## src/rtl/vga_pkg.sv

```systemverilog
// Shared video-memory definitions: frame size, pixel width, {x,y} address packing, arbiter states.
package vga_pkg;

  localparam int H_PIX_DEF = 640;
  localparam int V_PIX_DEF = 480;
  localparam int PIX_W     = 12;
  localparam int XW        = 10;
  localparam int YW        = 9;
  localparam int AW        = XW + YW;

  typedef logic [AW-1:0] vaddr_t;

  typedef enum logic [0:0] {
    IDLE  = 1'b0,
    CLEAR = 1'b1
  } arb_state_t;

  function automatic vaddr_t pack_xy(input logic [XW-1:0] x, input logic [YW-1:0] y);
    return {x, y};
  endfunction

endpackage

```

## src/rtl/sync_fifo.sv

```systemverilog
// Generic single-clock FIFO; the head is presented combinationally, so a pop takes effect the same cycle.
// Pushes while full and pops while empty are ignored; count, full and empty come from registered state.
module sync_fifo #(
  parameter  int DEPTH = 4,
  parameter  int WIDTH = 8,
  localparam int PW    = $clog2(DEPTH),
  localparam int CW    = $clog2(DEPTH) + 1
) (
  input  logic             clk,
  input  logic             rst,
  input  logic             i_push,
  input  logic [WIDTH-1:0] i_push_dat,
  input  logic             i_pop,
  output logic [WIDTH-1:0] o_pop_dat,
  output logic [CW-1:0]    o_count,
  output logic             o_full,
  output logic             o_empty
);

  logic [WIDTH-1:0] r_mem [DEPTH];
  logic [PW-1:0]    r_wr_ptr;
  logic [PW-1:0]    r_rd_ptr;
  logic [CW-1:0]    r_count;
  logic             w_push;
  logic             w_pop;

  assign o_full    = (r_count == CW'(DEPTH));
  assign o_empty   = (r_count == '0);
  assign o_count   = r_count;
  assign o_pop_dat = r_mem[r_rd_ptr];

  assign w_push = i_push && !o_full;
  assign w_pop  = i_pop && !o_empty;

  always_ff @(posedge clk) begin
    if (w_push) begin
      r_mem[r_wr_ptr] <= i_push_dat;
    end
  end

  // Pointers wrap naturally because DEPTH is a power of two.
  always_ff @(posedge clk or posedge rst) begin
    if (rst) begin
      r_wr_ptr <= '0;
      r_rd_ptr <= '0;
      r_count  <= '0;
    end else begin
      if (w_push) begin
        r_wr_ptr <= r_wr_ptr + PW'(1);
      end
      if (w_pop) begin
        r_rd_ptr <= r_rd_ptr + PW'(1);
      end
      if (w_push && !w_pop) begin
        r_count <= r_count + CW'(1);
      end else if (w_pop && !w_push) begin
        r_count <= r_count - CW'(1);
      end
    end
  end

endmodule

```

## src/rtl/vga_vram_arbiter.sv

```systemverilog
// Video memory arbiter: display reads own active video; blanking slots go to the clear engine, then host FIFO.
// Port mux is combinational (zero added latency); host is stalled only by a full FIFO.
module vga_vram_arbiter
  import vga_pkg::*;
#(
  parameter int FIFO_DEPTH = 4,
  parameter int H_PIX      = H_PIX_DEF,
  parameter int V_PIX      = V_PIX_DEF,
  parameter int DW         = PIX_W
) (
  input  logic          clk,
  input  logic          rst,
  input  logic          disp_active,
  input  logic [AW-1:0] disp_addr,
  output logic [DW-1:0] disp_data,
  input  logic          host_valid,
  output logic          host_ready,
  input  logic [AW-1:0] host_addr,
  input  logic [DW-1:0] host_data,
  input  logic          clr_start,
  input  logic [DW-1:0] clr_color,
  output logic          clr_busy,
  output logic [AW-1:0] mem_addr,
  output logic [DW-1:0] mem_wdata,
  output logic          mem_we,
  input  logic [DW-1:0] mem_rdata
);

  localparam int FW = AW + DW;
  localparam int CW = $clog2(FIFO_DEPTH) + 1;
  localparam logic [XW-1:0] X_LAST = XW'(H_PIX - 1);
  localparam logic [YW-1:0] Y_LAST = YW'(V_PIX - 1);

  arb_state_t    r_state;
  logic [XW-1:0] r_x;
  logic [YW-1:0] r_y;
  logic [DW-1:0] r_color;

  logic          w_slot;
  logic          w_clr_wr;
  logic          w_fifo_wr;
  logic          w_push;
  logic          w_full;
  logic          w_empty;
  logic [CW-1:0] w_count;
  logic [FW-1:0] w_head;

  assign w_slot     = !disp_active;
  assign w_clr_wr   = w_slot && (r_state == CLEAR);
  // The FIFO is held while clearing so queued host pixels land on top of the fill.
  assign w_fifo_wr  = w_slot && (r_state == IDLE) && !w_empty;
  assign host_ready = (w_count < CW'(FIFO_DEPTH));
  assign w_push     = host_valid && !w_full;
  assign clr_busy   = (r_state == CLEAR);
  assign disp_data  = mem_rdata;

  sync_fifo #(
    .DEPTH (FIFO_DEPTH),
    .WIDTH (FW)
  ) u_host_fifo (
    .clk        (clk),
    .rst        (rst),
    .i_push     (w_push),
    .i_push_dat ({host_addr, host_data}),
    .i_pop      (w_fifo_wr),
    .o_pop_dat  (w_head),
    .o_count    (w_count),
    .o_full     (w_full),
    .o_empty    (w_empty)
  );

  always_comb begin
    mem_addr  = disp_addr;
    mem_wdata = '0;
    mem_we    = 1'b0;
    if (w_clr_wr) begin
      mem_addr  = pack_xy(r_x, r_y);
      mem_wdata = r_color;
      mem_we    = 1'b1;
    end else if (w_fifo_wr) begin
      mem_addr  = w_head[FW-1:DW];
      mem_wdata = w_head[DW-1:0];
      mem_we    = 1'b1;
    end
  end

  // Sweep is column-major: y runs fastest, x steps when y wraps.
  always_ff @(posedge clk or posedge rst) begin
    if (rst) begin
      r_state <= IDLE;
      r_x     <= '0;
      r_y     <= '0;
      r_color <= '0;
    end else begin
      case (r_state)
        IDLE: begin
          if (clr_start) begin
            r_state <= CLEAR;
            r_x     <= '0;
            r_y     <= '0;
            r_color <= clr_color;
          end
        end
        CLEAR: begin
          if (w_clr_wr) begin
            if (r_y == Y_LAST) begin
              r_y <= '0;
              if (r_x == X_LAST) begin
                r_x     <= '0;
                r_state <= IDLE;
              end else begin
                r_x <= r_x + XW'(1);
              end
            end else begin
              r_y <= r_y + YW'(1);
            end
          end
        end
        default: r_state <= IDLE;
      endcase
    end
  end

endmodule

```

## config.mk

```make
export PLATFORM = ihp-sg13g2
export DESIGN_NAME = vga_vram_arbiter
export DESIGN_NICKNAME = d
export VERILOG_FILES = /design/src/rtl/vga_pkg.sv /design/src/rtl/sync_fifo.sv /design/src/rtl/vga_vram_arbiter.sv
export SDC_FILE = /design/constraint.sdc
export NUM_CORES = 1
export LEC_CHECK = 0
export BUFFER_PORTS_ARGS = -buffer_cell sg13g2_buf_2
export CAP_MARGIN = 20
export CORE_ASPECT_RATIO = 1.75
export CORE_UTILIZATION = 45
export DETAILED_ROUTE_END_ITERATION = 10
export PLACE_DENSITY = 0.7
export SYNTH_ARGS = -nofsm -noshare
export SYNTH_HDL_FRONTEND = slang
export SYNTH_SLANG_ARGS = --single-unit
```

## constraint.sdc

```tcl
create_clock -name clk -period 1.4 [get_ports clk]
set_input_delay 0.28 -clock clk [delete_from_list [all_inputs] [get_ports clk]]
set_output_delay 0.28 -clock clk [all_outputs]
set_load 0.02 [all_outputs]
```

==> impl_metrics.ini, run 1 <==
[run_status]
status = complete, but fails checks
violations = max-fanout violations, negative setup slack

[clock_tree]
cts_buffers = 49
clock-sinks = 163
cts-htree-levels = 5
cts_root_buf = buf_8
clk_latency_ns = 0.37
cts_tree = built
clock_path_buffers = 3
clk_pin_slew_ns = 0.03

[layout]
nFillCells = 1516
syn_to_final_growth_pct = 30.3
final_layout_size_suffix_gt1_share_pct = 27.0
final_cells = 916
layout_common_cells = 157 x dfrbpq_1, 138 x mux2_1, 124 x tiehi
n_antenna_cell = 0
fin_nets = 994
fin_area_um2 = 18300
final_common_cell = dfrbpq_1

[timing]
tns_ns = -4.99
period_needed_ns = 1.61
rsz0062_at_grt = yes
finalSetupViolations = 32
final_max_slew_viol_count = 0
post-route-period-util_pct = 115
slew_headroom_pct = 85.9
clock_skew_ns = 0.00491
final_hold_viol_count = 0
fmax_ghz = 0.621
worst_slack_ns = -0.210
drv_fanout = 1
tightestPinTransition_ns = 0.355

[yosys]
synth_cell_types = 28
netlist_top_cells_area = dfrbpq_1 57%, mux2_1 18%, mux4_1 8.4%
ys.flop_type = dfrbpq_1
syn_area_um2 = 14100
synth_warnings = 1
yosys.area.top_type_share_pct = 56.8
ys_seq_elements = 163
synth_cells = 604
synth_top_cell_by_area = dfrbpq_1
yosysSeqAreaShare_pct = 56.8
avgSynthCellArea_um2 = 23.3

[place]
postPlaceCellArea_um2 = 16300
place_inst = 845
portBuffers = 100
dpl.hpwl_um = 21100
gp_congestion = 0.527

[global_route]
antenna_found_initial = 0
overflow = 0
grtUsageTotal_pct = 8.38
grt_pass1_wl_um = 42800
grt_max_degree = 17
first_global_vias = 5880

[critical_path]
required_ns = 1.12
worstPathArrival_ns = 1.33
cp-end-kind = primary output
cpPeakStageDelay_ns = 0.25
slowest_stage = dfrbpq_2
crit_type = reg2out
startpoint_type = register
worstPathCellList = buf_8, mux4_1, nand2b_1, o21ai_1, a21oi_1, buf_2
crit_path_max_fanout = 5
reg2reg_setup_slack_ns = 0.09

[floorplanning]
io_pins = 125
n_tap_cell = 0
die_area_um2 = 45300
dieWidth_um = 169
rows = 61
core_um2 = 30700
start_util_pct = 45.9
die_h_um = 269

[routing]
routedWlPerCell_um = 30.7
avgViaCountPerCell = 5.99
post-route-drc-count = 0
vias = 5488
dr.pass1.iters = 4
wirelength_um = 28100
drtAntennaViolNets = 0
drt_iter0_drc = 261

[power_and_ir_drop]
vdd_ir_drop_max_uv = 13700
netSwitchingPower_mw = 3.66
combPwrFrac_pct = 20.1
p_clk_share_pct = 26.9
pwr-share-seq_pct = 52.9
p_leak_nw = 919
switching_share_pct = 19.8
p_per_area_nw_per_um2 = 1010
p_int_mw = 14.8

[flow_run]
maxCapViolCount = 0

[hold_path]
worstHoldPathType = in2reg
power groups by stage:
| stage | clock (mW) | sequential (mW) | combinational [mW] |
|---|---|---|---|
| after floorplan | 0 | 9.52 | 2.71 |
| after global placement | 0 | 9.69 | 3.45 |
| after detailed placement | 0 | 9.83 | 3.51 |
| after CTS | 5.01 | 9.78 | 3.71 |
| after global routing | 5.22 | 9.93 | 3.98 |
| final | 4.97 | 9.77 | 3.71 |
synth_stat cells (3+ instances only):
cell	instances
dfrbpq_1	163
mux2_1	138
nor2_1	58
buf_1	38
mux4_1	31
inv_1	23
o21ai_1	19
nor3_1	16
buf_2	14
nand2b_1	14
nand3_1	14
a21oi_1	13
a22oi_1	12
nand2_1	9
nand4_1	9
xor2_1	9
xnor2_1	7
or2_1	3
cells by family (layout without fill, tap and decap cells):
group	count (synthesis)	in the layout	synth area share (%)
flip-flops	163	163	56.8
AO/OA/AOI/OAI	45	45	3.09
AND/OR/NAND/NOR	132	132	8.04
multiplexers	169	169	26.2
other	1	124	0.0516
buffers and inverters	78	267	4.19
XOR/XNOR	16	16	1.65
stage by stage:
stage	hold slack, ns	worst slack (ns)	utilization [%]	power [mW]
finish	0.106	-0.210	59.8	18.5
detailed placement	0.309	-0.00906	53.0	13.3
global placement	0.301	-0.00204	53.0	13.1
CTS	0.0720	-0.223	59.4	18.5
floorplan	0.285	0.0556	-	12.2
global route	0.0710	-0.300	59.8	19.1
worst paths after layout:
check                                         from                      end  depth (start not counted)
hold reg to reg            u_host_fifo.r_mem[1][0]  u_host_fifo.r_mem[1][0]                          1
setup / recovery           u_host_fifo.r_rd_ptr[1]             mem_addr[12]                          6
max in group asynchronous                      rst  u_host_fifo.r_wr_ptr[0]                          4
min in group asynchronous                      rst               r_color[7]                          2
hold / removal                        clr_color[1]               r_color[1]                          2
setup reg to reg            u_host_fifo.o_count[1]  u_host_fifo.r_mem[0][4]                          8
sequential cells by signal (all words and copies together), names as in the netlist:
signal,flops
r_color,12
r_y,9
u_host_fifo.r_rd_ptr,2
u_host_fifo.r_wr_ptr,2
r_x,10
u_host_fifo.o_count,3
u_host_fifo.r_mem,124
clr_busy,1
final cells by class:
class	instances	area, um2	share of cell area, %
clock inverters	3	16.3	0.0891
flip-flops and latches	163	8000	43.6
repair buffers	192	2130	11.6
clock buffers	49	1500	8.21
inverters	23	127	0.693
tie cells	124	900	4.91
multi-input cells	362	5650	30.8
metal layers:
layer   global-route usage, %  wire length (um)  vias to the layer above
Metal5                      0                 0                        -
Metal4                 0.0198               540                        0
Metal3                   12.7             12000                       98
Metal2                   21.8             15600                     2593
Metal1                      -                 -                     2797
repair_timing:
action                                  CTS  global route
endpoints found under the setup margin   33            60
pin swaps                                 8            10
hold buffers                              0             0
setup buffers                            11             9
resized for setup                        66             8
worst max-delay path, delay by kind of cell, from the launching register on:
kind            cells  cell delay (ns)
compound gates      2             0.10
buf+inv             2             0.23
flops               1             0.25
simple gates        1             0.12
mux                 1             0.25
No activity file was read; power rests on OpenSTA's default activity.
==> run 2, diff against run 1 <==
--- a/config.mk
+++ b/config.mk
@@ -6,11 +6,11 @@
 export NUM_CORES = 1
 export LEC_CHECK = 0
 export BUFFER_PORTS_ARGS = -buffer_cell sg13g2_buf_2
-export CAP_MARGIN = 20
 export CORE_ASPECT_RATIO = 1.75
 export CORE_UTILIZATION = 45
 export DETAILED_ROUTE_END_ITERATION = 10
-export PLACE_DENSITY = 0.7
+export PLACE_DENSITY = 0.71
+export RECOVER_POWER = 25
 export SYNTH_ARGS = -nofsm -noshare
 export SYNTH_HDL_FRONTEND = slang
 export SYNTH_SLANG_ARGS = --single-unit
==> impl_metrics.ini, run 2 (synthesis results as in run 1) <==
[layout]
n_antenna_cell = 0
layout_common_cells = 158 x dfrbpq_1, 138 x mux2_1, 124 x tiehi
final_common_cell = dfrbpq_1
largest_register = u_host_fifo.r_mem
largest_registers = u_host_fifo.r_mem: 124 flops, r_color: 12 flops, r_x: 10 flops
largest_reg_flops = 124
fin_nets = 1015
nFillCells = 1460
fin_util_pct = 60.9
multiInputGateArea_um2 = 5720
syn_to_final_growth_pct = 32.8
final_layout_size_suffix_gt1_share_pct = 28.1
regArea_um2 = 7990

[routing]
metal3_length_um = 11900
drt_iter0_drc = 359
drtAntennaViolNets = 0
vias = 5606
wirelength_um = 29500
wl_metal4_um = 1380
avgViaCountPerCell = 5.98
post-route-drc-count = 0
dr.pass1.iters = 4
routedWlPerCell_um = 31.5
metal2_length_um = 16200

[timing]
slew_headroom_pct = 89.6
rsz0062_at_grt = yes
finalSetupViolations = 31
fmax_ghz = 0.636
post-route-period-util_pct = 112
final_hold_viol_count = 0
tightestPinTransition_ns = 0.261
period_needed_ns = 1.57
drv_fanout = 1
worst_slack_ns = -0.173
tns_ns = -4.57
fin_hold_ws_ns = 0.105
final_max_slew_viol_count = 0
clock_skew_ns = 0.00644

[power_and_ir_drop]
p_per_area_nw_per_um2 = 995
vdd_ir_drop_max_uv = 16500
p_leak_nw = 911

[critical_path]
critPathBufInv = 3
worstPathArrival_ns = 1.29
crit_type = reg2out
slowest_stage = dfrbpq_2
required_ns = 1.12
crit_path_max_fanout = 8
startpoint_type = register
cpMostUsedCell = nor3_2
r2r_cells = 9
cpPeakStageDelay_ns = 0.19
rr_endpoint = u_host_fifo.r_mem[3][24]
crit_family = simple AND/OR/NAND/NOR gates
cp-end-kind = primary output
reg2reg_setup_slack_ns = 0.02
r2r_start = u_host_fifo.o_count[0]
worstPathCellList = nor3_2, buf_1, or3_1, buf_8, nor2_2, nor3_2, buf_2

[run_status]
violations = max-fanout violations, negative setup slack
status = complete, but fails checks

[global_route]
grt_pass1_wl_um = 44300
first_global_vias = 5978
overflow = 0
grt_max_degree = 17
antenna_found_initial = 0
grtUsageTotal_pct = 8.78

[clock_tree]
cts-htree-levels = 5
hold_buffers = 0
clock_path_buffers = 3
cts_root_buf = buf_8
cts_buffers = 49
clk_latency_ns = 0.37
cts_tree = built
clock-sinks = 163
clk_pin_slew_ns = 0.03

[place]
gp_congestion = 0.504
dpl.hpwl_um = 21900
portBuffers = 100
dp_slack_ns = -0.118

[hold_path]
worstHoldPathType = in2reg
hp-start = clr_color[11]
holdPathEnd = r_color[11]
hold_depth = 2

[floorplanning]
core_um2 = 30700
rows = 61
n_tap_cell = 0
die_area_um2 = 45300
start_util_pct = 45.9
dieWidth_um = 169
io_pins = 125
die_h_um = 269

[flow_run]
maxCapViolCount = 0
run 2: cell types whose count changed in the layout (fill, tap and decap cells not counted), moves of 7 or more:
cell	before	now
buf_1	40	58
buf_4	16	9
buf_8	54	62
nor2_1	37	29
nor2_2	21	29
run 2: final cells by class:
cell class                      instances  area share (%)
Clock inverter                          3          0.0875
Multi-Input combinational cell        362            30.6
Sequential cell                       163            42.8
Tie cell                              124            4.82
Timing Repair Buffer                  213            12.9
Inverter                               23           0.700
Clock buffer                           49            8.06
run 2: worst max path at each step:
stage,depth (start not counted),end,slack (ns),startpoint
2_1_floorplan,6,mem_wdata[1],0.06,u_host_fifo.r_rd_ptr[1]
3_3_place_gp,6,mem_addr[18],-0.07,clr_busy
3_5_place_dp,7,mem_addr[2],-0.12,clr_busy
4_1_cts,6,mem_addr[18],-0.21,u_host_fifo.r_rd_ptr[0]
5_1_grt,6,mem_addr[17],-0.28,u_host_fifo.o_count[2]
6_report,7,mem_addr[0],-0.17,u_host_fifo.o_count[2]
run 2: metrics by stage:
step | area, um2 | cells | total power, mW
after global routing | 18700 | 937 | 19.2
after floorplan | 15000 | 727 | 12.2
after global placement | 16300 | 851 | 13.2
final | 18700 | 937 | 18.6
after CTS | 18500 | 920 | 18.5
after detailed placement | 16300 | 851 | 13.4
run 2: power breakdown:
part,switching [mW],internal (mW),total [mW]
sequential,0.769,9.04,9.81
combinational,1.36,2.45,3.80
clock,1.57,3.39,4.97
run 2: worst reg2reg max path, delay by kind of cell (launching register included):
kind / cells / stage delay, ns
and+or+nand+nor: 2 / 0.21
DFF: 1 / 0.19
buffers and inverters: 5 / 0.58
AOI/OAI and AO/OA: 1 / 0.15
muxes: 1 / 0.14
run 2: repair_timing:
item | in CTS | in global routing
setup buffers | 18 | 19
endpoints found under the setup margin | 32 | 69
pin swaps | 24 | 17
resized for setup | 75 | 21
run 2: per-layer routing:
layer | vias up | part of all wire [%] | track usage (%)
Metal5 | - | 0 | 0
Metal4 | 0 | 4.7 | 0.535
Metal3 | 155 | 40 | 12.6
Metal2 | 2608 | 55 | 23.2
Metal1 | 2843 | - | -
==> run 3, diff against run 2 <==
--- a/config.mk
+++ b/config.mk
@@ -5,12 +5,14 @@
 export SDC_FILE = /design/constraint.sdc
 export NUM_CORES = 1
 export LEC_CHECK = 0
+export ABC_AREA = 1
 export BUFFER_PORTS_ARGS = -buffer_cell sg13g2_buf_2
 export CORE_ASPECT_RATIO = 1.75
 export CORE_UTILIZATION = 45
 export DETAILED_ROUTE_END_ITERATION = 10
-export PLACE_DENSITY = 0.71
+export PLACE_DENSITY = 0.7
 export RECOVER_POWER = 25
+export SLEW_MARGIN = 20
 export SYNTH_ARGS = -nofsm -noshare
 export SYNTH_HDL_FRONTEND = slang
 export SYNTH_SLANG_ARGS = --single-unit
==> impl_metrics.ini, run 3 <==
[run_status]
status = complete, but fails checks
violations = max-fanout violations, negative setup slack

[critical_path]
cp.depth = 9
r2r_start = u_host_fifo.o_count[0]
cp-startpoint = u_host_fifo.o_count[1]
cp-end-kind = primary output
cpPeakStageDelay_ns = 0.22
crit_type = reg2out
crit_path_max_fanout = 8
cp-endpoint = mem_addr[6]
rr_endpoint = u_host_fifo.r_mem[2][28]
worstPathCellList = nor2_2, nand2_2, nand3_1, buf_4, buf_16, nor2b_2, buf_8, a221oi_1, buf_2
crit_family = buffers and inverters
startpoint_type = register
critPathBufInv = 4
required_ns = 1.12
slowest_stage = a221oi_1
r2r_cells = 8
worstPathArrival_ns = 1.42
reg2reg_setup_slack_ns = 0.11

[clock_tree]
cts_tree = built
cts_root_buf = buf_8
cts_buffers = 49
clock-sinks = 163
clk_pin_slew_ns = 0.03
cts-htree-levels = 5
clock_path_buffers = 3
hold_buffers = 0
clk_latency_ns = 0.37

[floorplanning]
core_um2 = 31600
die_area_um2 = 46400
die_h_um = 272
dieWidth_um = 171
rows = 62
n_tap_cell = 0
io_pins = 125
start_util_pct = 45.8

[timing]
final_max_slew_viol_count = 0
tns_ns = -7.39
rsz0062_at_grt = yes
fmax_ghz = 0.589
clock_skew_ns = 0.00619
drv_fanout = 1
slew_headroom_pct = 89.8
worst_slack_ns = -0.298
tightestPinTransition_ns = 0.255
period_needed_ns = 1.70
post-route-period-util_pct = 121
finalSetupViolations = 32
final_hold_viol_count = 0

[power_and_ir_drop]
p_per_area_nw_per_um2 = 911
vdd_ir_drop_max_uv = 14300
p_leak_nw = 915

[global_route]
grt_pass1_wl_um = 48300
grt_max_degree = 17
overflow = 0
antenna_found_initial = 0
grtUsageTotal_pct = 9.16
first_global_vias = 7194

[yosys]
yosysSeqAreaShare_pct = 55.2
synth_warnings = 1
yosys.area.top_type_share_pct = 55.2
netlist_top_cells_count = 211 x o21ai_1, 173 x nand2_1, 163 x dfrbpq_1
yosysMostFrequentCell = o21ai_1
syn_area_um2 = 14500
ys_seq_elements = 163
synth_cell_types = 29
synth_top_cell_by_area = dfrbpq_1
ys.flop_type = dfrbpq_1
netlist_top_cells_area = dfrbpq_1 55%, o21ai_1 13%, nand2_1 8.7%
synth_cells = 924
avgSynthCellArea_um2 = 15.7

[layout]
final_layout_size_suffix_gt1_share_pct = 19.5
fin_util_pct = 59.9
fin_nets = 1358
layout_common_cells = 211 x o21ai_1, 172 x nand2_1, 159 x dfrbpq_1
largest_register = u_host_fifo.r_mem
n_antenna_cell = 0
largest_registers = u_host_fifo.r_mem: 124 flops, r_color: 12 flops, r_x: 10 flops
syn_to_final_growth_pct = 30.8
largest_reg_flops = 124
final_common_cell = o21ai_1

[routing]
post-route-drc-count = 0
drt_iter0_drc = 442
routedWlPerCell_um = 24.6
avgViaCountPerCell = 5.66
vias = 7242
dr.pass1.iters = 4
drtAntennaViolNets = 0
wirelength_um = 31500

[hold_path]
hp-start = clr_color[9]
worstHoldPathType = in2reg

[flow_run]
maxCapViolCount = 0

[place]
dpl.hpwl_um = 24300
gp_congestion = 0.554
portBuffers = 100
## run 3: through the flow
step / power [mW] / setup slack, ns / hold WS [ns] / area [um2] / std cells
4_1_cts: 17.3 / -0.330 / 0.0659 / 18700 / 1268
2_1_floorplan: 11.3 / 0.0638 / 0.266 / 15400 / 1047
5_1_grt: 18.0 / -0.409 / 0.0703 / 18900 / 1280
3_3_place_gp: 12.1 / -0.125 / 0.275 / 16900 / 1208
6_report: 17.2 / -0.298 / 0.0885 / 18900 / 1280
3_5_place_dp: 12.2 / -0.150 / 0.279 / 16900 / 1208
## run 3: worst register-to-register path, stage by stage, from the launching register on
cell and delay (ns):
dfrbpq_1 0.19, nor2_2 0.04, buf_1 0.06, buf_1 0.08, a21oi_2 0.13, nand3_1 0.19
buf_4 0.15, buf_1 0.15, o21ai_1 0.15
## run 3: final cells by class
type | instances | area (um2)
timing repair buffer | 251 | 2650
sequential | 163 | 7990
clock inverter | 3 | 16.3
fill | 1710 | 12700
clock buffer | 49 | 1500
tie | 124 | 900
inverter | 101 | 586
multi-input combinational | 589 | 5280
## run 3: worst min path at each step
stage	slack, ns	endpoint	depth (start not counted)
after floorplan	0.27	u_host_fifo.r_mem[0][10]	2
after global placement	0.27	u_host_fifo.r_mem[0][26]	2
after detailed placement	0.28	u_host_fifo.r_mem[1][30]	2
after CTS	0.07	r_color[9]	3
after global routing	0.07	r_color[8]	3
final	0.09	r_color[9]	3
## run 3: layer usage
layer | vias up | wire length, um | part of all wire (%) | GRT usage (%)
Metal5 | - | 0 | 0 | 0
Metal4 | 2 | 1550 | 4.9 | 0.590
Metal3 | 191 | 11400 | 36 | 11.8
Metal2 | 3282 | 18500 | 59 | 25.8
Metal1 | 3767 | - | - | -
## run 3: cells by family after synthesis
| kind of cell | count (synthesis) | share of synthesized area (%) |
|---|---|---|
| compound gates | 310 | 20.1 |
| simple gates | 268 | 14.8 |
| other cells | 1 | 0.0502 |
| buf+inv | 171 | 8.54 |
| flops | 163 | 55.2 |
| mux | 5 | 0.627 |
| xor+xnor | 6 | 0.602 |
## run 3: power breakdown
| part | switching [mW] | internal (mW) |
|---|---|---|
| logic | 1.62 | 1.30 |
| registers | 0.605 | 8.76 |
| clock network | 1.55 | 3.39 |
## run 3: repair_timing
action,in CTS,in global routing
endpoints found under the setup margin,32,43
setup buffers,9,17
pin swaps,7,12
gates resized for setup,35,20
endpoints found under the hold margin,0,0
